The PDK used here is IHP SG13G2 with a modified .lib file: the timing, capacitance and power values were changed, while the .lef, .gds and wire RC files are unchanged. All results below are for the modified .lib, and differ from what the original PDK gives.

[src/rtl/stroke_rasterizer_if.sv]
// rtl/stroke_rasterizer_if.sv - segment request, status and pixel port bundle for stroke_rasterizer
interface stroke_rasterizer_if #(
    parameter int COLOR_DEPTH = 9
);
    logic                   start;
    logic [8:0]             x0;
    logic [7:0]             y0;
    logic [8:0]             x1;
    logic [7:0]             y1;
    logic [COLOR_DEPTH-1:0] color;
    logic                   busy;
    logic                   done;
    logic [8:0]             vga_x;
    logic [7:0]             vga_y;
    logic [COLOR_DEPTH-1:0] vga_color;
    logic                   vga_write;

    // Issuing logic: requests segments, watches status and the pixel stream
    modport master (
        output start, x0, y0, x1, y1, color,
        input  busy, done, vga_x, vga_y, vga_color, vga_write
    );

    // Rasterizer side
    modport slave (
        input  start, x0, y0, x1, y1, color,
        output busy, done, vga_x, vga_y, vga_color, vga_write
    );
endinterface

[src/rtl/stroke_rasterizer.sv]
// rtl/stroke_rasterizer.sv - Bresenham segment rasterizer emitting one pixel write per clock
module stroke_rasterizer #(
    parameter int SCREEN_WIDTH  = 320,
    parameter int SCREEN_HEIGHT = 240,
    parameter int COLOR_DEPTH   = 9
) (
    input logic                CLOCK_50,
    input logic                reset,
    stroke_rasterizer_if.slave bus
);
    localparam logic [8:0] X_MAX = 9'(SCREEN_WIDTH - 1);
    localparam logic [7:0] Y_MAX = 8'(SCREEN_HEIGHT - 1);

    typedef enum logic [1:0] {S_IDLE, S_SETUP, S_DRAW} state_t;

    state_t                  state_q, state_d;
    logic [8:0]              x0_q, x0_d, x1_q, x1_d;
    logic [7:0]              y0_q, y0_d, y1_q, y1_d;
    logic [COLOR_DEPTH-1:0]  color_q, color_d;
    logic signed [11:0]      dx_q, dx_d, dy_q, dy_d, err_q, err_d;
    logic                    sx_q, sx_d, sy_q, sy_d;
    logic [8:0]              cur_x_q, cur_x_d;
    logic [7:0]              cur_y_q, cur_y_d;
    logic                    busy_q, busy_d, done_q, done_d;
    logic                    vga_write_q, vga_write_d;
    logic [COLOR_DEPTH-1:0]  vga_color_q, vga_color_d;

    logic signed [11:0]      diff_x, diff_y, e2, err_n;

    // The current pixel register doubles as the vga coordinate output, so the
    // coordinates naturally hold their last value between segments.
    assign bus.busy      = busy_q;
    assign bus.done      = done_q;
    assign bus.vga_x     = cur_x_q;
    assign bus.vga_y     = cur_y_q;
    assign bus.vga_color = vga_color_q;
    assign bus.vga_write = vga_write_q;

    // Next-state logic: latch and clamp, derive stepping terms, then walk the line
    always_comb begin
        state_d     = state_q;
        x0_d        = x0_q;
        y0_d        = y0_q;
        x1_d        = x1_q;
        y1_d        = y1_q;
        color_d     = color_q;
        dx_d        = dx_q;
        dy_d        = dy_q;
        sx_d        = sx_q;
        sy_d        = sy_q;
        err_d       = err_q;
        cur_x_d     = cur_x_q;
        cur_y_d     = cur_y_q;
        busy_d      = busy_q;
        done_d      = 1'b0;
        vga_write_d = 1'b0;
        vga_color_d = vga_color_q;
        diff_x      = 12'sd0;
        diff_y      = 12'sd0;
        e2          = 12'sd0;
        err_n       = err_q;

        case (state_q)
            S_IDLE: begin
                if (bus.start) begin
                    x0_d    = (bus.x0 > X_MAX) ? X_MAX : bus.x0;
                    y0_d    = (bus.y0 > Y_MAX) ? Y_MAX : bus.y0;
                    x1_d    = (bus.x1 > X_MAX) ? X_MAX : bus.x1;
                    y1_d    = (bus.y1 > Y_MAX) ? Y_MAX : bus.y1;
                    color_d = bus.color;
                    busy_d  = 1'b1;
                    state_d = S_SETUP;
                end
            end
            S_SETUP: begin
                // First pixel is registered here so writes start the next cycle
                diff_x      = $signed({3'b000, x1_q}) - $signed({3'b000, x0_q});
                diff_y      = $signed({4'b0000, y1_q}) - $signed({4'b0000, y0_q});
                dx_d        = diff_x[11] ? -diff_x : diff_x;
                dy_d        = diff_y[11] ? diff_y : -diff_y;
                sx_d        = (x0_q < x1_q);
                sy_d        = (y0_q < y1_q);
                err_d       = dx_d + dy_d;
                cur_x_d     = x0_q;
                cur_y_d     = y0_q;
                vga_color_d = color_q;
                vga_write_d = 1'b1;
                state_d     = S_DRAW;
            end
            S_DRAW: begin
                if (cur_x_q == x1_q && cur_y_q == y1_q) begin
                    busy_d  = 1'b0;
                    done_d  = 1'b1;
                    state_d = S_IDLE;
                end else begin
                    e2 = err_q <<< 1;
                    if (e2 >= dy_q) begin
                        err_n   = err_n + dy_q;
                        cur_x_d = sx_q ? cur_x_q + 9'd1 : cur_x_q - 9'd1;
                    end
                    if (e2 <= dx_q) begin
                        err_n   = err_n + dx_q;
                        cur_y_d = sy_q ? cur_y_q + 8'd1 : cur_y_q - 8'd1;
                    end
                    err_d       = err_n;
                    vga_write_d = 1'b1;
                end
            end
            default: state_d = S_IDLE;
        endcase
    end

    // State and output registers with synchronous reset
    always_ff @(posedge CLOCK_50) begin
        if (reset) begin
            state_q     <= S_IDLE;
            x0_q        <= '0;
            y0_q        <= '0;
            x1_q        <= '0;
            y1_q        <= '0;
            color_q     <= '0;
            dx_q        <= '0;
            dy_q        <= '0;
            sx_q        <= 1'b0;
            sy_q        <= 1'b0;
            err_q       <= '0;
            cur_x_q     <= '0;
            cur_y_q     <= '0;
            busy_q      <= 1'b0;
            done_q      <= 1'b0;
            vga_write_q <= 1'b0;
            vga_color_q <= '0;
        end else begin
            state_q     <= state_d;
            x0_q        <= x0_d;
            y0_q        <= y0_d;
            x1_q        <= x1_d;
            y1_q        <= y1_d;
            color_q     <= color_d;
            dx_q        <= dx_d;
            dy_q        <= dy_d;
            sx_q        <= sx_d;
            sy_q        <= sy_d;
            err_q       <= err_d;
            cur_x_q     <= cur_x_d;
            cur_y_q     <= cur_y_d;
            busy_q      <= busy_d;
            done_q      <= done_d;
            vga_write_q <= vga_write_d;
            vga_color_q <= vga_color_d;
        end
    end
endmodule

[src/flat_wrapper.sv]
// flat-port wrapper written by rule: the top's interface ports become plain ports
module stroke_rasterizer_flat 
#(
    parameter int SCREEN_WIDTH  = 320,
    parameter int SCREEN_HEIGHT = 240,
    parameter int COLOR_DEPTH   = 9
)
  (CLOCK_50, reset, bus_start, bus_x0, bus_y0, bus_x1, bus_y1, bus_color, bus_busy, bus_done, bus_vga_x, bus_vga_y, bus_vga_color, bus_vga_write);
  stroke_rasterizer_if #(.COLOR_DEPTH(COLOR_DEPTH)) bus_i ();
  input logic CLOCK_50;
  input logic reset;
  input wire logic [$bits(bus_i.start)-1:0] bus_start;
  input wire logic [$bits(bus_i.x0)-1:0] bus_x0;
  input wire logic [$bits(bus_i.y0)-1:0] bus_y0;
  input wire logic [$bits(bus_i.x1)-1:0] bus_x1;
  input wire logic [$bits(bus_i.y1)-1:0] bus_y1;
  input wire logic [$bits(bus_i.color)-1:0] bus_color;
  output wire logic [$bits(bus_i.busy)-1:0] bus_busy;
  output wire logic [$bits(bus_i.done)-1:0] bus_done;
  output wire logic [$bits(bus_i.vga_x)-1:0] bus_vga_x;
  output wire logic [$bits(bus_i.vga_y)-1:0] bus_vga_y;
  output wire logic [$bits(bus_i.vga_color)-1:0] bus_vga_color;
  output wire logic [$bits(bus_i.vga_write)-1:0] bus_vga_write;
  assign bus_i.start = bus_start;
  assign bus_i.x0 = bus_x0;
  assign bus_i.y0 = bus_y0;
  assign bus_i.x1 = bus_x1;
  assign bus_i.y1 = bus_y1;
  assign bus_i.color = bus_color;
  assign bus_busy = bus_i.busy;
  assign bus_done = bus_i.done;
  assign bus_vga_x = bus_i.vga_x;
  assign bus_vga_y = bus_i.vga_y;
  assign bus_vga_color = bus_i.vga_color;
  assign bus_vga_write = bus_i.vga_write;
  stroke_rasterizer #(.SCREEN_WIDTH(SCREEN_WIDTH), .SCREEN_HEIGHT(SCREEN_HEIGHT), .COLOR_DEPTH(COLOR_DEPTH)) u_core (.CLOCK_50(CLOCK_50), .reset(reset), .bus(bus_i));
endmodule
[config.mk]
export PLATFORM = ihp-sg13g2
export DESIGN_NAME = stroke_rasterizer_flat
export DESIGN_NICKNAME = d
export VERILOG_FILES = /design/src/rtl/stroke_rasterizer_if.sv /design/src/rtl/stroke_rasterizer.sv /design/src/flat_wrapper.sv
export SDC_FILE = /design/constraint.sdc
export NUM_CORES = 1
export LEC_CHECK = 0
export CORE_MARGIN = 24
export CORE_UTILIZATION = 45
export DETAILED_ROUTE_END_ITERATION = 10
export DONT_BUFFER_PORTS = 1
export HOLD_SLACK_MARGIN = 0.02
export LIB_FILES = /design/modified/sg13g2_stdcell_typ_1p20V_25C.lib
export SLEW_MARGIN = 20
export SYNTH_ARGS = -nofsm -noshare
export SYNTH_HDL_FRONTEND = slang
export SYNTH_SLANG_ARGS = --single-unit
export TNS_END_PERCENT = 5
[constraint.sdc]
create_clock -name CLOCK_50 -period 6.15 [get_ports CLOCK_50]
set_input_delay 0.615 -clock CLOCK_50 [delete_from_list [all_inputs] [get_ports CLOCK_50]]
set_output_delay 0.615 -clock CLOCK_50 [all_outputs]
set_load 0.03 [all_outputs]
[ihp-sg13g2_excerpts/config.mk]
# Excerpt of ihp-sg13g2/config.mk
# A value set with ?= is a default, which the design's own settings replace.
export DONT_USE_CELLS += \
sg13g2_lgcp_1 \
sg13g2_sighold \
sg13g2_slgcp_1 \
sg13g2_dfrbp_2
export MIN_ROUTING_LAYER    ?= Metal2
export MAX_ROUTING_LAYER    ?= Metal5
[ihp-sg13g2_excerpts/tech.lef]
# Excerpt of ihp-sg13g2/lef/sg13g2_tech.lef
LAYER Metal1
  TYPE ROUTING ;
  DIRECTION HORIZONTAL ;
  PITCH 0.42 ;
  WIDTH 0.16 ;
END Metal1
LAYER Metal2
  TYPE ROUTING ;
  DIRECTION VERTICAL ;
  PITCH 0.48 ;
  WIDTH 0.20 ;
END Metal2
LAYER Metal3
  TYPE ROUTING ;
  DIRECTION HORIZONTAL ;
  PITCH 0.42 ;
  WIDTH 0.20 ;
END Metal3
LAYER Metal4
  TYPE ROUTING ;
  DIRECTION VERTICAL ;
  PITCH 0.48 ;
  WIDTH 0.20 ;
END Metal4
LAYER Metal5
  TYPE ROUTING ;
  DIRECTION HORIZONTAL ;
  PITCH 0.42 ;
  WIDTH 0.20 ;
END Metal5
# Excerpt of ihp-sg13g2/lef/sg13g2_stdcell.lef
SITE CoreSite
  CLASS CORE ;
  SIZE 0.48 BY 3.78 ;
END CoreSite
[ihp-sg13g2_excerpts/setRC.tcl]
# Excerpt of ihp-sg13g2/setRC.tcl
# Resistance in kohm and capacitance in pF, per um of wire. Final timing uses extracted values instead.
set_layer_rc -layer Metal2 -resistance 2.53519E-03 -capacitance 1.69121E-04
set_layer_rc -layer Metal3 -resistance 1.54329E-03 -capacitance 1.82832E-04
set_layer_rc -layer Metal4 -resistance 6.31424E-04 -capacitance 1.66454E-04
set_layer_rc -layer Metal5 -resistance 6.84051E-04 -capacitance 8.57431E-05
set_wire_rc -signal -resistance 2.07259E-03 -capacitance 1.73072E-04
set_wire_rc -clock -resistance 2.48603E-03 -capacitance 1.44812E-04
[ihp-sg13g2_excerpts/modified/cells.lib]
/* modified .lib: these are not the original PDK's values */
/* Excerpt of the modified library that the flow read. It holds, for a selection of cell families,
   the type with the most total area after synthesis of the first run. It also covers part of the
   worst setup path after layout of the first run. Some of that path's arcs have their delay table,
   with only the index points near the path's slews and loads. Of an arc's conditions, only those
   that set its delay on the path are kept. Further tables are examples, with their first few index
   points only. Other cells, attributes and tables are omitted. */
/* /design/modified/sg13g2_stdcell_typ_1p20V_25C.lib (modified) */
library (sg13g2_stdcell_typ_1p20V_25C) {
  delay_model : table_lookup;
  capacitive_load_unit (1,pf);
  leakage_power_unit : "1pW";
  time_unit : "1ns";
  voltage_unit : "1V";
  nom_voltage : 1.2;
  power_lut_template (POWER_7x7ds1) {
    variable_1 : input_transition_time;
    variable_2 : total_output_net_capacitance;
  }
  lu_table_template (TIMING_DELAY_7x7ds1) {
    variable_1 : input_net_transition;
    variable_2 : total_output_net_capacitance;
  }
  power_lut_template (passive_POWER_7x1ds1) {
    variable_1 : input_transition_time;
  }
  cell (sg13g2_a21oi_1) {
    area : 9.072;
    cell_leakage_power : 165.992;
    pin (Y) {
      direction : "output";
      function : "!((A1*A2)+B1)";
      max_capacitance : 0.3;
      timing () {
        related_pin : "B1";
        timing_sense : negative_unate;
        timing_type : combinational;
        when : "(A1 * !A2)";
        cell_rise (TIMING_DELAY_7x7ds1) {
          index_1 ("0.0186, 0.0966, 0.174");
          index_2 ("0.001, 0.0234");
          values ( \
            "0.0539872, 0.217016", \
            "0.0871985, 0.260005", \
            "0.107437, 0.301002" \
          );
        }
      }
      internal_power () {
        related_pin : "B1";
        rise_power (POWER_7x7ds1) {
          index_1 ("0.0186, 0.0966");
          index_2 ("0.001, 0.0234, 0.039");
          values ( \
            "0.00348355, 0.00417859, 0.00411448", \
            "0.00339122, 0.00379202, 0.00386662" \
          );
        }
      }
    }
    pin (A1) {
      direction : "input";
      capacitance : 0.00337559;
    }
    pin (A2) {
      direction : "input";
      capacitance : 0.00341543;
    }
    pin (B1) {
      direction : "input";
      capacitance : 0.00322368;
    }
  }
  cell (sg13g2_and2_1) {
    area : 9.072;
    cell_leakage_power : 205.039;
    pin (X) {
      direction : "output";
      function : "(A*B)";
      max_capacitance : 0.3;
      timing () {
        related_pin : "A";
        timing_sense : positive_unate;
        timing_type : combinational;
        cell_rise (TIMING_DELAY_7x7ds1) {
          index_1 ("0.0186, 0.0966");
          index_2 ("0.001, 0.0234");
          values ( \
            "0.0749162, 0.152643", \
            "0.111291, 0.190117" \
          );
        }
      }
    }
    pin (A) {
      direction : "input";
      capacitance : 0.00226288;
    }
    pin (B) {
      direction : "input";
      capacitance : 0.00225715;
    }
  }
  cell (sg13g2_buf_1) {
    area : 7.2576;
    cell_leakage_power : 97.079;
    pin (X) {
      direction : "output";
      function : "A";
      max_capacitance : 0.3;
      timing () {
        related_pin : "A";
        timing_sense : positive_unate;
        timing_type : combinational;
        cell_rise (TIMING_DELAY_7x7ds1) {
          index_1 ("0.0186, 0.0966, 0.174, 0.3294, 0.6408");
          index_2 ("0.0234, 0.039, 0.0648");
          values ( \
            "0.1649, 0.227214, 0.330071", \
            "0.213396, 0.275811, 0.378507", \
            "0.244214, 0.30651, 0.409379", \
            "0.289867, 0.352046, 0.45445", \
            "0.356081, 0.417727, 0.520001" \
          );
        }
      }
    }
    pin (A) {
      direction : "input";
      capacitance : 0.00303294;
    }
  }
  cell (sg13g2_dfrbpq_1) {
    area : 48.9888;
    cell_leakage_power : 484.99;
    pin (Q) {
      direction : "output";
      function : "IQ";
      max_capacitance : 0.3;
      timing () {
        related_pin : "CLK";
        timing_sense : non_unate;
        timing_type : rising_edge;
        cell_rise (TIMING_DELAY_7x7ds1) {
          index_1 ("0.0186, 0.0966");
          index_2 ("0.039, 0.0648");
          values ( \
            "0.471472, 0.599401", \
            "0.539579, 0.66687" \
          );
        }
      }
    }
    pin (CLK) {
      direction : "input";
      capacitance : 0.0034344;
      internal_power () {
        rise_power (passive_POWER_7x1ds1) {
          index_1 ("0.0186, 0.0966, 0.174");
          values ( \
            "0.0194424, 0.0187625, 0.0188089" \
          );
        }
      }
    }
    pin (D) {
      direction : "input";
      capacitance : 0.00176033;
    }
    pin (RESET_B) {
      direction : "input";
      capacitance : 0.00630746;
    }
    ff (IQ,IQN) {
      clear : "RESET_B'";
      clocked_on : "CLK";
      next_state : "D";
    }
  }
  cell (sg13g2_inv_1) {
    area : 5.4432;
    cell_leakage_power : 81.9042;
    pin (Y) {
      direction : "output";
      function : "!(A)";
      max_capacitance : 0.3;
      timing () {
        related_pin : "A";
        timing_sense : negative_unate;
        timing_type : combinational;
        cell_rise (TIMING_DELAY_7x7ds1) {
          index_1 ("0.0186, 0.0966, 0.174");
          index_2 ("0.001, 0.0234");
          values ( \
            "0.0230325, 0.0950845", \
            "0.0446134, 0.142664", \
            "0.0553944, 0.180354" \
          );
        }
      }
    }
    pin (A) {
      direction : "input";
      capacitance : 0.00278143;
    }
  }
  cell (sg13g2_mux2_1) {
    area : 18.144;
    cell_leakage_power : 189.681;
    pin (X) {
      direction : "output";
      function : "(!S*A0)+(S*A1)";
      max_capacitance : 0.3;
    }
    pin (A0) {
      direction : "input";
      capacitance : 0.00378155;
    }
    pin (A1) {
      direction : "input";
      capacitance : 0.00392307;
    }
    pin (S) {
      direction : "input";
      capacitance : 0.00686842;
    }
  }
  cell (sg13g2_mux4_1) {
    area : 38.1024;
    pin (X) {
      direction : "output";
      function : "(A0*(!S0*!S1))+(A1*(S0*!S1))+(A2*(!S0*S1))+(A3*(S0*S1))";
      max_capacitance : 0.3;
      timing () {
        related_pin : "S0";
        timing_sense : negative_unate;
        timing_type : combinational;
        when : "(A2 * !A3 * S1)";
        cell_fall (TIMING_DELAY_7x7ds1) {
          index_1 ("0.0966, 0.174, 0.3294");
          index_2 ("0.001, 0.0234");
          values ( \
            "0.368052, 0.494913", \
            "0.407705, 0.534428", \
            "0.466051, 0.592474" \
          );
        }
      }
    }
    pin (A0) {
      direction : "input";
      capacitance : 0.00378406;
    }
    pin (A1) {
      direction : "input";
      capacitance : 0.00375325;
    }
    pin (A2) {
      direction : "input";
      capacitance : 0.00378223;
    }
    pin (A3) {
      direction : "input";
      capacitance : 0.00386622;
    }
    pin (S0) {
      direction : "input";
      capacitance : 0.0112183;
    }
    pin (S1) {
      direction : "input";
      capacitance : 0.00682455;
    }
  }
  cell (sg13g2_nand2_1) {
    area : 7.2576;
    cell_leakage_power : 81.2456;
    pin (Y) {
      direction : "output";
      function : "!(A*B)";
      max_capacitance : 0.3;
    }
    pin (A) {
      direction : "input";
      capacitance : 0.00366513;
    }
    pin (B) {
      direction : "input";
      capacitance : 0.00378221;
    }
  }
  cell (sg13g2_nand4_1) {
    area : 10.8864;
    pin (Y) {
      direction : "output";
      function : "!(A*B*C*D)";
      max_capacitance : 0.3;
      timing () {
        related_pin : "B";
        timing_sense : negative_unate;
        timing_type : combinational;
        cell_fall (TIMING_DELAY_7x7ds1) {
          index_1 ("0.0186, 0.0966, 0.174, 0.3294");
          index_2 ("0.001, 0.0234");
          values ( \
            "0.124641, 0.436096", \
            "0.169933, 0.492144", \
            "0.202188, 0.545291", \
            "0.248794, 0.641949" \
          );
        }
      }
    }
    pin (A) {
      direction : "input";
      capacitance : 0.00364621;
    }
    pin (B) {
      direction : "input";
      capacitance : 0.00382313;
    }
    pin (C) {
      direction : "input";
      capacitance : 0.00384692;
    }
    pin (D) {
      direction : "input";
      capacitance : 0.00380916;
    }
  }
  cell (sg13g2_nor2_1) {
    area : 7.2576;
    cell_leakage_power : 123.556;
    pin (Y) {
      direction : "output";
      function : "!(A+B)";
      max_capacitance : 0.3;
      internal_power () {
        related_pin : "B";
        rise_power (POWER_7x7ds1) {
          index_1 ("0.0186, 0.0966");
          index_2 ("0.001, 0.0234");
          values ( \
            "0.00309172, 0.00367", \
            "0.00297626, 0.00331942" \
          );
        }
      }
    }
    pin (A) {
      direction : "input";
      capacitance : 0.00294946;
    }
    pin (B) {
      direction : "input";
      capacitance : 0.00283149;
    }
  }
  cell (sg13g2_nor4_2) {
    area : 21.7728;
    pin (Y) {
      direction : "output";
      function : "!(A+B+C+D)";
      max_capacitance : 0.6;
      timing () {
        related_pin : "A";
        timing_sense : negative_unate;
        timing_type : combinational;
        cell_rise (TIMING_DELAY_7x7ds1) {
          index_1 ("0.0186, 0.0966, 0.174");
          index_2 ("0.001, 0.0468");
          values ( \
            "0.106756, 0.370669", \
            "0.131194, 0.395635", \
            "0.147181, 0.414388" \
          );
        }
      }
    }
    pin (A) {
      direction : "input";
      capacitance : 0.00558611;
    }
    pin (B) {
      direction : "input";
      capacitance : 0.00554565;
    }
    pin (C) {
      direction : "input";
      capacitance : 0.0055019;
    }
    pin (D) {
      direction : "input";
      capacitance : 0.00536795;
    }
  }
  cell (sg13g2_o21ai_1) {
    area : 9.072;
    cell_leakage_power : 182.362;
    pin (Y) {
      direction : "output";
      function : "!((A1+A2)*B1)";
      max_capacitance : 0.3;
      timing () {
        related_pin : "A1";
        timing_sense : negative_unate;
        timing_type : combinational;
        cell_rise (TIMING_DELAY_7x7ds1) {
          index_1 ("0.0966, 0.174, 0.3294, 0.6408");
          index_2 ("0.001, 0.0234, 0.039");
          values ( \
            "0.114418, 0.307238, 0.436406", \
            "0.136661, 0.340518, 0.470159", \
            "0.168216, 0.401425, 0.536509", \
            "0.212474, 0.50284, 0.654871" \
          );
        }
      }
    }
    pin (A1) {
      direction : "input";
      capacitance : 0.00374242;
    }
    pin (A2) {
      direction : "input";
      capacitance : 0.00370807;
    }
    pin (B1) {
      direction : "input";
      capacitance : 0.00356269;
    }
  }
  cell (sg13g2_or2_1) {
    area : 9.072;
    cell_leakage_power : 83.8734;
    pin (X) {
      direction : "output";
      function : "(A+B)";
      max_capacitance : 0.3;
      timing () {
        related_pin : "A";
        timing_sense : positive_unate;
        timing_type : combinational;
        cell_rise (TIMING_DELAY_7x7ds1) {
          index_1 ("0.0186, 0.0966, 0.174");
          index_2 ("0.001, 0.0234, 0.039");
          values ( \
            "0.079477, 0.172501, 0.233741", \
            "0.131878, 0.225639, 0.286955", \
            "0.165671, 0.260658, 0.321916" \
          );
        }
      }
    }
    pin (A) {
      direction : "input";
      capacitance : 0.00308594;
    }
    pin (B) {
      direction : "input";
      capacitance : 0.0028714;
    }
  }
  cell (sg13g2_tiehi) {
    area : 7.2576;
    cell_leakage_power : 49.9368;
    pin (L_HI) {
      direction : "output";
      function : "1";
    }
  }
  cell (sg13g2_xnor2_1) {
    area : 14.5152;
    cell_leakage_power : 151.918;
    pin (Y) {
      direction : "output";
      function : "!(A^B)";
      max_capacitance : 0.3;
      timing () {
        related_pin : "A";
        timing_sense : non_unate;
        timing_type : combinational;
        cell_rise (TIMING_DELAY_7x7ds1) {
          index_1 ("0.0186, 0.0966, 0.174");
          index_2 ("0.001, 0.0234");
          values ( \
            "0.0533082, 0.182687", \
            "0.080299, 0.214211", \
            "0.0970663, 0.24144" \
          );
        }
      }
    }
    pin (A) {
      direction : "input";
      capacitance : 0.00590288;
    }
    pin (B) {
      direction : "input";
      capacitance : 0.00534273;
    }
  }
}
The following results are with the modified .lib, not the original.
## Use of the excerpt's cells after synthesis of the first run

Cells by type:

| cell | count | total area (µm²) |
|---|---|---|
| dfrbpq_1 | 105 | 5,143.8 |
| nor2_1 | 146 | 1,059.6 |
| a21oi_1 | 98 | 889.1 |
| nand2_1 | 122 | 885.4 |
| xnor2_1 | 54 | 783.8 |
| o21ai_1 | 71 | 644.1 |
| buf_1 | 53 | 384.7 |
| inv_1 | 62 | 337.5 |
| mux2_1 | 11 | 199.6 |
| and2_1 | 19 | 172.4 |
| nand4_1 | 12 | 130.6 |
| or2_1 | 13 | 117.9 |
| mux4_1 | 1 | 38.1 |
| nor4_2 | 1 | 21.8 |
| tiehi | 1 | 7.3 |
| other types (25) | 328 | 3,823.5 |
| all cells | 1,097 | 14,639.2 |

## Worst setup path after layout of the first run, arc by arc

With extracted wires. A load is pins plus wire; the timer also models wire resistance, so a delay can differ from the table's value at that load.

- Path kind: reg-to-reg
- Clock arrival at the launching flip-flop: 0.5405 ns

Arc by arc:

| cell | timing arc | edge in and out | wire delay to the input (ns) | input slew (ns) | load capacitance (pF) | cell delay (ns) |
|---|---|---|---|---|---|---|
| dfrbpq_1 | CLK -> Q | rise -> rise | 0.0000 | 0.0538 | 0.0397 | 0.5054 |
| nand4_1 | B -> Y | rise -> fall | 0.0004 | 0.2951 | 0.0082 | 0.3607 |
| o21ai_1 | B1 -> Y | fall -> rise | 0.0000 | 0.2750 | 0.0042 | 0.1145 |
| nand4_1 | D -> Y | rise -> fall | 0.0000 | 0.1090 | 0.0107 | 0.3334 |
| o21ai_1 | A1 -> Y | fall -> rise | 0.0001 | 0.2822 | 0.0215 | 0.3644 |
| buf_1 | A -> X | rise -> rise | 0.0002 | 0.3155 | 0.0249 | 0.2916 |
| buf_1 | A -> X | rise -> rise | 0.0004 | 0.1564 | 0.0343 | 0.2805 |
| a21oi_1 | A1 -> Y | rise -> fall | 0.0006 | 0.2086 | 0.0106 | 0.1824 |
| nor4_2 | A -> Y | fall -> rise | 0.0001 | 0.1307 | 0.0194 | 0.2451 |
| o21ai_1 | A1 -> Y | rise -> fall | 0.0002 | 0.2103 | 0.0169 | 0.2184 |
| o21ai_1 | A1 -> Y | fall -> rise | 0.0000 | 0.1610 | 0.0059 | 0.1772 |
| nand4_1 | B -> Y | rise -> fall | 0.0001 | 0.1281 | 0.0197 | 0.4584 |
| o21ai_1 | A1 -> Y | fall -> rise | 0.0004 | 0.4310 | 0.0098 | 0.2812 |
| nand3_1 | C -> Y | rise -> fall | 0.0001 | 0.2112 | 0.0102 | 0.2961 |
| o21ai_1 | B1 -> Y | fall -> rise | 0.0001 | 0.2183 | 0.0163 | 0.1897 |
| mux4_1 | S0 -> X | rise -> fall | 0.0002 | 0.2419 | 0.0040 | 0.4502 |
| a21oi_1 | B1 -> Y | fall -> rise | 0.0000 | 0.0696 | 0.0044 | 0.1017 |
| a21oi_1 | A1 -> Y | rise -> fall | 0.0000 | 0.0850 | 0.0027 | 0.0884 |

- Arrival: 5.4827 ns
- Required time: 6.4702 ns
- Setup slack: 0.9875 ns

The following results are with the modified .lib, not the original.
==> results.ini, run 1 <==
[sta]
hold_violations = 0
final_setup_violation_count = 0
timing_worst_slew_pin_value_ps = 759.9
setup_total_negative_slack_ps = 0
maxSlewHeadroom = 0.6969
unrepaired_setup_endpoints_after_global_routing = no
finalClockSkew_ps = 27.24
finalCritPeriodShare = 0.8394
timing.fmax_mhz = 193.7
least_setup_slack_across_all_paths_after_layout_ps = 987.5
finalMaxSlewViolations = 0
final_period_minus_worst_setup_slack_ps = 5162
drv_fanout = 1

[layout]
area_occupied_by_multi_input_gates_um2 = 8453
finalNetCount = 1243
final_cell_mix = sg13g2_nor2_1, sg13g2_nand2_1, sg13g2_dfrbpq_1, sg13g2_tiehi, sg13g2_a21oi_1
finalCoreUtilization = 0.4959
most_common_library_cell_in_the_layout_ignoring_fill_and_taps = sg13g2_nor2_1
sequential_cell_area_um2 = 5144
n_antenna_cell = 0
nFillCells = 1951
drive_above_1_share = 0.02912
syn2layout_area_growth_pct = 8.316

[placement]
hpwl_um = 23360
gp_routability_congestion = 0.5013
numPortBuffers = 0
pre_cts_slack_ps = 1117

[drt]
via_count = 7315
routed_wire_length_per_instance_um = 24.72
drc = 0
routed_via_density = 6.086
drt_first_pass_iters = 4
ant_nets = 0
routed_wirelength_um = 29710
detail_route.iter0.violations = 344

[synthesis]
yosysSeqAreaShare = 0.3514
synth_cells = 1097
synth_top_cell_by_area = sg13g2_dfrbpq_1
syn_area_per_cell_um2 = 13.35
synth.cell_area_um2 = 14640
synth.top_cells.by_area = sg13g2_dfrbpq_1, sg13g2_nor2_1, sg13g2_a21oi_1, sg13g2_nand2_1, sg13g2_xnor2_1
synth.distinct_cells = 40
number_of_storage_elements_in_the_synthesis_netlist = 105
synth_top_area_share = 0.3514
postSynth.topFlopCell = sg13g2_dfrbpq_1
yosysWarningCount = 1

[clock_network]
ctsHtreeMaxLevel = 4
cts_tree = built
cts_resized = 0
worstSkewPairLatency_ps = 540
clock-sinks = 105
clock_root_cell = sg13g2_buf_8
post_cts_hold_buffer_count = 0
cts_buffer_depth = 2
cts-buffers-inserted = 17
clk_pin_slew_worst_paths_ps = 50
cts.repair_timing.setup_buffer_count = 0

[setup_path]
worstPathRequired_ps = 6470
crit_path_max_fanout = 8
worst-setup-path-type = flip-flop to flip-flop
worst_ep_arrival_time_ps = 5480
setup.worst_path.end_class = flip-flop
critPathLaunchType = flip-flop

[die]
number_of_well_taps = 0
start_util = 0.4578
std_cell_rows = 47
floorplan.die_area_um2 = 52150
placeableCoreArea_um2 = 31980
die_height_um = 228.4
floorplan.io_pins = 75
floorplan.die.width_um = 228.4

[run_status]
failed_checks = fanout limit
run_status = finished with violations

[global_routing]
grt.total_usage = 0.07703
wire_length_of_the_first_global_routing_pass_um = 46630
vias_in_the_first_global_route = 7271
grt_max_degree = 106
grt_antenna_before_repair = 0
global_route_overflow = 0

[power_and_ir_drop]
vdd_ir_drop_max_mv = 2.665
cellPowerDensity_nw_per_um2 = 214.7
leakage_nw = 955.7

[worst_hold_path]
hold_class = input pin to flip-flop

[flow_run]
cap_violations = 0

-- worst paths after layout --
check	startpoint	end	slack, ps	depth (start not counted)
setup / recovery	u_core.err_q[8]$_SDFFE_PP0P_	u_core.err_q[8]$_SDFFE_PP0P_	990	17
hold / removal	reset	u_core.y1_q[4]$_SDFFE_PP0P_	160	1
setup reg to reg	u_core.err_q[8]$_SDFFE_PP0P_	u_core.err_q[8]$_SDFFE_PP0P_	990	17
hold reg to reg	u_core.color_q[7]$_SDFFE_PP0P_	u_core.bus.vga_color[7]$_SDFFE_PP0P_	540	2
-- cell families (layout without fill, tap and decap cells) --
| logic type | count (synthesis) | after routing | synth area share |
|---|---|---|---|
| AND/OR/NAND/NOR | 496 | 496 | 0.2880 |
| AO/OA/AOI/OAI | 260 | 260 | 0.1838 |
| flip-flops | 105 | 105 | 0.3514 |
| other | 1 | 105 | 0.0004958 |
| buffers and inverters | 133 | 134 | 0.07077 |
| XOR/XNOR | 90 | 90 | 0.08924 |
| multiplexers | 12 | 12 | 0.01624 |
-- flip-flops by register name, indices dropped and copies added, names as in the netlist, 9 cells and up --
signal                count
u_core.x0_q               9
u_core.bus.vga_color      9
u_core.dx_q               9
u_core.err_q             11
u_core.bus.vga_x          9
u_core.x1_q               9
u_core.dy_q               9
u_core.color_q            9
-- routing by layer --
metal   routed length (um)  global-route usage  vias up  share of wire
Metal3               13790              0.1306      111           0.46
Metal5                   0                   0        -              0
Metal2               15170              0.1824     3292           0.51
Metal1                   -                   -     3912              -
Metal4                 750                   0        0          0.025
-- stage by stage --
step	std cells	total power, W	cell area, um2	hold slack (ps)
final	1202	0.003404	15860	155.1
after global routing	1202	0.003547	15860	109.4
after CTS	1202	0.003416	15860	157.0
after detailed placement	1178	0.002732	15050	524.2
after global placement	1178	0.002721	15050	515.2
after floorplan	1201	0.002623	15400	486.0
-- power by group --
group / switching [W] / total [W] / internal, W
sequential: 0.0000727 / 0.00183 / 0.00176
clock: 0.000248 / 0.000691 / 0.000442
combinational: 0.000456 / 0.000883 / 0.000427
-- cell usage after synthesis, types with 2 or more instances --
library cell     number
sg13g2_o21ai_1       71
sg13g2_nor3_1        42
sg13g2_buf_2          4
sg13g2_or4_1          2
sg13g2_inv_1         62
sg13g2_xnor2_1       54
sg13g2_nand4_1       12
sg13g2_and2_1        19
sg13g2_a21oi_1       98
sg13g2_dfrbpq_1     105
sg13g2_or3_1          9
sg13g2_and4_1         5
sg13g2_nand3b_1       6
sg13g2_a22oi_1       32
sg13g2_buf_8          9
sg13g2_nand2b_1      34
sg13g2_or2_1         13
sg13g2_nand2_1      122
sg13g2_nor2b_1       37
sg13g2_buf_1         53
sg13g2_or2_2          3
sg13g2_buf_4          4
sg13g2_xor2_1        36
sg13g2_a221oi_1      32
sg13g2_nor2_1       146
sg13g2_nor4_1         8
sg13g2_nand3_1       25
sg13g2_mux2_1        11
sg13g2_a21o_1        25
sg13g2_and3_1         8
-- area by class of cell --
| class | instances | share of cell area |
|---|---|---|
| Clock buffer | 24 | 0.05126 |
| Inverter | 63 | 0.02174 |
| Multi-Input combinational cell | 858 | 0.5331 |
| Sequential cell | 105 | 0.3244 |
| Tie cell | 105 | 0.04805 |
| Timing Repair Buffer | 47 | 0.02151 |
-- worst max-delay path, stage by stage (launching register included) --
cell and delay (ps):
sg13g2_dfrbpq_1 510, sg13g2_nand4_1 360, sg13g2_o21ai_1 110, sg13g2_nand4_1 330, sg13g2_o21ai_1 360, sg13g2_buf_1 290
sg13g2_buf_1 280, sg13g2_a21oi_1 180, sg13g2_nor4_2 250, sg13g2_o21ai_1 220, sg13g2_o21ai_1 180, sg13g2_nand4_1 460
sg13g2_o21ai_1 280, sg13g2_nand3_1 300, sg13g2_o21ai_1 190, sg13g2_mux4_1 450, sg13g2_a21oi_1 100, sg13g2_a21oi_1 90
Power figures use the tool's default switching activity.
==> inputs of run 2 (changes only) <==
- ABC_AREA: not set -> 1
- clock period: 6.15 -> 5 ns (I/O delays scaled with it)
The following results are with the modified .lib, not the original.
==> results.ini, run 2 <==
[drt]
drt_first_pass_iters = 4  ; unchanged
routed_via_density = 5.550  ; was 6.086
drc = 0  ; unchanged
ant_nets = 0  ; unchanged
routed_wirelength_um = 27580  ; was 29710 um
detail_route.iter0.violations = 288  ; was 344
routed_wire_length_per_instance_um = 22.70  ; was 24.72 um
via_count = 6743  ; was 7315

[placement]
numPortBuffers = 0  ; unchanged
cell_area_after_placement_um2 = 14440  ; was 15050 um2
gp_routability_congestion = 0.5134  ; was 0.5013
pre_cts_slack_ps = 1887  ; was 1117 ps
hpwl_um = 21940  ; was 23360 um

[clock_network]
cts_buffer_depth = 2  ; unchanged
worstSkewPairLatency_ps = 530  ; was 540 ps
post_cts_hold_buffer_count = 0  ; unchanged
cts_tree = built  ; unchanged
cts.repair_timing.setup_buffer_count = 0  ; unchanged
clock-sinks = 105  ; unchanged
clk_pin_slew_worst_paths_ps = 50  ; about the same
ctsHtreeMaxLevel = 4  ; unchanged
cts_resized = 0  ; unchanged
clock_root_cell = sg13g2_buf_8  ; unchanged
cts-buffers-inserted = 17  ; unchanged

[layout]
syn2layout_area_growth_pct = 10.62  ; was 8.316%
most_common_library_cell_in_the_layout_ignoring_fill_and_taps = sg13g2_nor2_1  ; unchanged
finalNetCount = 1256  ; was 1243
n_antenna_cell = 0  ; unchanged
drive_above_1_share = 0.05597  ; was 0.02912
layout.cell_area.non_filler_um2 = 15260  ; was 15860 um2
final_cell_mix = sg13g2_nor2_1, sg13g2_inv_1, sg13g2_nor3_1  ; was sg13g2_nor2_1, sg13g2_nand2_1, sg13g2_dfrbpq_1, sg13g2_tiehi, sg13g2_a21oi_1
largest_register_ffs = 11  ; unchanged
finalCoreUtilization = 0.5133  ; was 0.4959
registers.top_by_ff_count = u_core.err_q  ; unchanged

[sta]
finalClockSkew_ps = 4.397  ; was 27.24 ps
hold_violations = 0  ; unchanged
timing.fmax_mhz = 316.3  ; was 193.7 MHz
drv_fanout = 1  ; unchanged
finalCritPeriodShare = 0.6324  ; was 0.8394
least_setup_slack_across_all_paths_after_layout_ps = 1838  ; was 987.5 ps
timing_worst_slew_pin_value_ps = 516.0  ; was 759.9 ps
unrepaired_setup_endpoints_after_global_routing = no  ; unchanged
final_period_minus_worst_setup_slack_ps = 3162  ; was 5162 ps
holdWs_ps = 52.44  ; was 155.1 ps
setup_total_negative_slack_ps = 0  ; unchanged
finalMaxSlewViolations = 0  ; unchanged
final_setup_violation_count = 0  ; unchanged
maxSlewHeadroom = 0.7942  ; was 0.6969

[die]
std_cell_rows = 45  ; was 47
number_of_well_taps = 0  ; unchanged
floorplan.die_area_um2 = 49760  ; was 52150 um2
floorplan.io_pins = 75  ; unchanged
start_util = 0.4640  ; was 0.4578
die_height_um = 223.1  ; was 228.4 um
floorplan.die.width_um = 223.1  ; was 228.4 um
placeableCoreArea_um2 = 29720  ; was 31980 um2

[global_routing]
global_route_overflow = 0  ; unchanged
vias_in_the_first_global_route = 6868  ; was 7271
grt_antenna_before_repair = 0  ; unchanged
wire_length_of_the_first_global_routing_pass_um = 43370  ; was 46630 um
grt.total_usage = 0.07620  ; was 0.07703
grt_max_degree = 106  ; unchanged

[synthesis]
synth_top_area_share = 0.3730  ; was 0.3514
synthMostInstantiatedCell = sg13g2_nor2_1  ; unchanged
synth_cells = 1096  ; was 1097
synth.cell_area_um2 = 13790  ; was 14640 um2
yosysWarningCount = 1  ; unchanged
synth.distinct_cells = 27  ; was 40
postSynth.topFlopCell = sg13g2_dfrbpq_1  ; unchanged
yosysSeqAreaShare = 0.3730  ; was 0.3514
synth_commonest_cells = sg13g2_nor2_1, sg13g2_inv_1, sg13g2_nor3_1, sg13g2_dfrbpq_1, sg13g2_a21oi_1  ; was sg13g2_nor2_1, sg13g2_nand2_1, sg13g2_dfrbpq_1, sg13g2_a21oi_1, sg13g2_o21ai_1
synth_top_cell_by_area = sg13g2_dfrbpq_1  ; unchanged
synth.top_cells.by_area = sg13g2_dfrbpq_1, sg13g2_nor2_1, sg13g2_nor3_1, sg13g2_a21oi_1, sg13g2_inv_1  ; was sg13g2_dfrbpq_1, sg13g2_nor2_1, sg13g2_a21oi_1, sg13g2_nand2_1, sg13g2_xnor2_1
syn_area_per_cell_um2 = 12.58  ; was 13.35 um2
number_of_storage_elements_in_the_synthesis_netlist = 105  ; unchanged

[run_status]
run_status = finished with violations  ; unchanged
failed_checks = fanout limit  ; unchanged

[setup_path]
worst-setup-path-type = flip-flop to flip-flop  ; unchanged
top_cell_family_by_delay_on_the_critical_path = simple AND/OR/NAND/NOR gates  ; was compound AO/OA/AOI/OAI gates
worst_ep_arrival_time_ps = 3490  ; was 5480 ps
critical_path.max_stage_delay_ps = 410  ; was 510 ps
critPathLaunchType = flip-flop  ; unchanged
setup.worst_path.end_class = flip-flop  ; unchanged
crit_path_frequent_cell = sg13g2_nor2b_2  ; was sg13g2_o21ai_1
worstPathBufferInverterCount = 1  ; was 2
crit_path_max_fanout = 8  ; unchanged
crit_path_max_delay_cell_type = sg13g2_dfrbpq_1  ; unchanged
worstPathRequired_ps = 5330  ; was 6470 ps

[flow_run]
cap_violations = 0  ; unchanged

[power_and_ir_drop]
vdd_ir_drop_max_mv = 5.316  ; was 2.665 mV
cellPowerDensity_nw_per_um2 = 294.9  ; was 214.7 nW/um2
leakage_nw = 871.3  ; was 955.7 nW

[worst_hold_path]
hold_class = input pin to flip-flop  ; unchanged

run 2: cell count changes in the layout (fill, tap and decap cells not counted), moves of 34 or more:
| cell | before | now |
|---|---|---|
| sg13g2_nor2_1 | 146 | 323 |
| sg13g2_nand2_1 | 122 | 0 |
| sg13g2_inv_1 | 62 | 167 |
| sg13g2_o21ai_1 | 71 | 1 |
| sg13g2_nor3_1 | 42 | 106 |
| sg13g2_nand2b_1 | 34 | 0 |
run 2: final timing paths:
check	start	to	slack (ps)	cells after the start
max	u_core.x0_q[1]$_SDFFE_PP0P_	u_core.err_q[8]$_SDFFE_PP0P_	1840	33
min	reset	u_core.color_q[2]$_SDFFE_PP0P_	50	1
max reg2reg	u_core.x0_q[1]$_SDFFE_PP0P_	u_core.err_q[8]$_SDFFE_PP0P_	1840	33
min reg2reg	u_core.color_q[6]$_SDFFE_PP0P_	u_core.bus.vga_color[6]$_SDFFE_PP0P_	480	2
run 2: worst reg2reg max path, delay by kind of cell, from the launching register on:
| family | cells | stage delay, ps |
|---|---|---|
| xor+xnor | 3 | 540 |
| buf+inv | 1 | 210 |
| simple gates | 29 | 1780 |
| flops | 1 | 410 |
run 2: kinds of logic after synthesis:
family | share of synthesized area
flip-flops | 0.3730
XOR/XNOR | 0.09894
buffers and inverters | 0.09210
other | 0.0005263
AND/OR/NAND/NOR | 0.3301
AO/OA/AOI/OAI | 0.1053
run 2: metal layers:
| layer | vias up | wire length, um | track usage |
|---|---|---|---|
| Metal5 | - | 27 | 0 |
| Metal4 | 5 | 669 | 0.0006263 |
| Metal3 | 96 | 12590 | 0.1287 |
| Metal2 | 2950 | 14300 | 0.1808 |
| Metal1 | 3692 | - | - |
run 2: report_power, final:
part           internal (W)  switching, W
sequential          0.00220     0.0000945
clock              0.000544      0.000307
combinational      0.000684      0.000670
run 2: cell type report:
type,count,area (um2)
Fill cell,1813,14460
Sequential cell,105,5144
Timing Repair Buffer,33,239.5
Multi-Input combinational cell,779,7370
Tie cell,105,762.0
Clock buffer,24,812.9
Inverter,169,927.2
run 2: per-stage QoR:
step | total power (W) | cells
finish | 0.004498 | 1215
global route | 0.004703 | 1215
CTS | 0.004512 | 1215
detailed placement | 0.003673 | 1191
global placement | 0.003660 | 1191
floorplan | 0.003452 | 1200
==> inputs of run 3 (changes only) <==
- clock period: 5 -> 2.9 ns (I/O delays scaled with it)
The following results are with the modified .lib, not the original.
==> results.ini, run 3 (synthesis gave the netlist of run 2 again) <==
[run_status]
run_status = finished with violations  ; unchanged
failed_checks = fanout limit  ; unchanged

[global_routing]
metal4_usage = 0.001521  ; was 0.0006263
grt.total_usage = 0.08481  ; was 0.07620
grt_max_degree = 63  ; was 106
vias_in_the_first_global_route = 7561  ; was 6868
global_route_overflow = 0  ; unchanged
top_usage_layer = Metal2  ; unchanged
globalRoutemetal3Util = 0.1377  ; was 0.1287
global_route.usage.metal2 = 0.2075  ; was 0.1808
wire_length_of_the_first_global_routing_pass_um = 48410  ; was 43370 um
grt_antenna_before_repair = 0  ; unchanged

[layout]
finalNetCount = 1438  ; was 1256
finalNonFillerCells = 1397  ; was 1215
registers.top_by_ff_count = u_core.err_q  ; unchanged
finalCoreUtilization = 0.5904  ; was 0.5133
layout.cell_area.non_filler_um2 = 17550  ; was 15260 um2
final_cell_mix = sg13g2_nor2_1, sg13g2_inv_1, sg13g2_buf_1  ; was sg13g2_nor2_1, sg13g2_inv_1, sg13g2_nor3_1
most_common_library_cell_in_the_layout_ignoring_fill_and_taps = sg13g2_nor2_1  ; unchanged
n_antenna_cell = 0  ; unchanged
largest_register_ffs = 11  ; unchanged
syn2layout_area_growth_pct = 27.23  ; was 10.62%
drive_above_1_share = 0.07373  ; was 0.05597

[worst_hold_path]
hold_class = input pin to flip-flop  ; unchanged

[sta]
finalMaxSlewViolations = 0  ; unchanged
hold_violations = 0  ; unchanged
maxSlewHeadroom = 0.8624  ; was 0.7942
unrepaired_setup_endpoints_after_global_routing = yes  ; was no
drv_fanout = 1  ; unchanged
timing.fmax_mhz = 352.0  ; was 316.3 MHz
setup_total_negative_slack_ps = 0  ; unchanged
final_setup_violation_count = 0  ; unchanged
final_period_minus_worst_setup_slack_ps = 2841  ; was 3162 ps
timing_worst_slew_pin_value_ps = 345.1  ; was 516.0 ps
holdWs_ps = 273.0  ; was 52.44 ps
finalCritPeriodShare = 0.9797  ; was 0.6324
finalClockSkew_ps = 10.67  ; was 4.397 ps

[die]
floorplan.die.width_um = 223.1  ; unchanged
floorplan.die_area_um2 = 49760  ; unchanged
std_cell_rows = 45  ; unchanged
placeableCoreArea_um2 = 29720  ; unchanged
start_util = 0.4640  ; unchanged
die_height_um = 223.1  ; unchanged
number_of_well_taps = 0  ; unchanged
floorplan.io_pins = 75  ; unchanged

[drt]
ant_nets = 0  ; unchanged
routed_via_density = 5.450  ; was 5.550
drt_first_pass_iters = 5  ; was 4
routed_wire_length_per_instance_um = 22.49  ; was 22.70 um
routed_wirelength_um = 31410  ; was 27580 um
drc = 0  ; unchanged
via_count = 7614  ; was 6743
detail_route.iter0.violations = 318  ; was 288

[setup_path]
crit_path_max_fanout = 5  ; was 8
crit_path_max_delay_cell_type = sg13g2_dfrbpq_2  ; was sg13g2_dfrbpq_1
critPathLaunchType = flip-flop  ; unchanged
worstPathRequired_ps = 3230  ; was 5330 ps
critical_path.max_stage_delay_ps = 380  ; was 410 ps
worstPathBufferInverterCount = 1  ; unchanged
worst-setup-path-type = flip-flop to flip-flop  ; unchanged
top_cell_family_by_delay_on_the_critical_path = simple AND/OR/NAND/NOR gates  ; unchanged
worst_ep_arrival_time_ps = 3170  ; was 3490 ps
setup.worst_path.end_class = flip-flop  ; unchanged
crit_path_frequent_cell = sg13g2_nor2b_2  ; unchanged

[power_and_ir_drop]
vdd_ir_drop_max_mv = 13.76  ; was 5.316 mV
leakage_nw = 789.4  ; was 871.3 nW
cellPowerDensity_nw_per_um2 = 461.4  ; was 294.9 nW/um2

[clock_network]
cts_buffer_depth = 2  ; unchanged
cts-buffers-inserted = 17  ; unchanged
clk_pin_slew_worst_paths_ps = 50  ; about the same
ctsHtreeMaxLevel = 4  ; unchanged
worstSkewPairLatency_ps = 530  ; about the same
clock_root_cell = sg13g2_buf_8  ; unchanged
cts_tree = built  ; unchanged
clock-sinks = 105  ; unchanged

[placement]
cell_area_after_placement_um2 = 14940  ; was 14440 um2
placedCellCount = 1259  ; was 1191
gp_routability_congestion = 0.5140  ; was 0.5134
numPortBuffers = 0  ; unchanged
hpwl_um = 22750  ; was 21940 um

[flow_run]
cap_violations = 0  ; unchanged

run 3: final cells by class:
type / instances / area [um2]
clock buffer: 24 / 812.9
fill: 1656 / 12170
inverter: 169 / 936.2
multi-input combinational: 779 / 7432
sequential: 105 / 5164
tie: 105 / 762.0
timing repair buffer: 215 / 2440
run 3: metal layers:
| layer | up-vias | wire length, um |
|---|---|---|
| Metal5 | - | 0 |
| Metal4 | 0 | 722 |
| Metal3 | 131 | 13780 |
| Metal2 | 3419 | 16910 |
| Metal1 | 4064 | - |
run 3: what timing repair did:
action,CTS,global route
cloned,0,0
hold endpoints to repair,104,0
gates resized for setup,6,28
setup buffers,4,10
pin swaps,3,7
setup endpoints to repair,7,14
hold buffers,94,0
run 3: where the power goes:
part | switching, W | internal [W]
Sequential | 0.000112 | 0.00380
Clock | 0.000526 | 0.000938
Combinational | 0.00132 | 0.00140
Total | 0.00196 | 0.00613
run 3: worst register-to-register path, delay by kind of cell (launching register included):
| kind | cells | stage delay, ps |
|---|---|---|
| xor+xnor | 3 | 480 |
| buf+inv | 1 | 150 |
| flops | 1 | 380 |
| simple gates | 25 | 1650 |
run 3: path summary, 6_finish.rpt:
path,from,to,slack (ps),depth (start not counted)
min reg2reg,u_core.x0_q[2]$_SDFFE_PP0P_,u_core.bus.vga_x[2]$_SDFFE_PP0P_,600,2
max reg2reg,u_core.x1_q[1]$_SDFFE_PP0P_,u_core.err_q[8]$_SDFFE_PP0P_,60,29
max,u_core.x1_q[1]$_SDFFE_PP0P_,u_core.err_q[8]$_SDFFE_PP0P_,60,29
min,bus_y1[7],u_core.y1_q[2]$_SDFFE_PP0P_,270,3
run 3: metrics by stage:
| stage | setup slack [ps] | total power (W) |
|---|---|---|
| 6_report | 58.83 | 0.008096 |
| 5_1_grt | -202.1 | 0.008444 |
| 4_1_cts | 0.8620 | 0.008037 |
| 3_5_place_dp | -95.21 | 0.006452 |
| 3_3_place_gp | -21.52 | 0.006417 |
| 2_1_floorplan | 229.3 | 0.005951 |
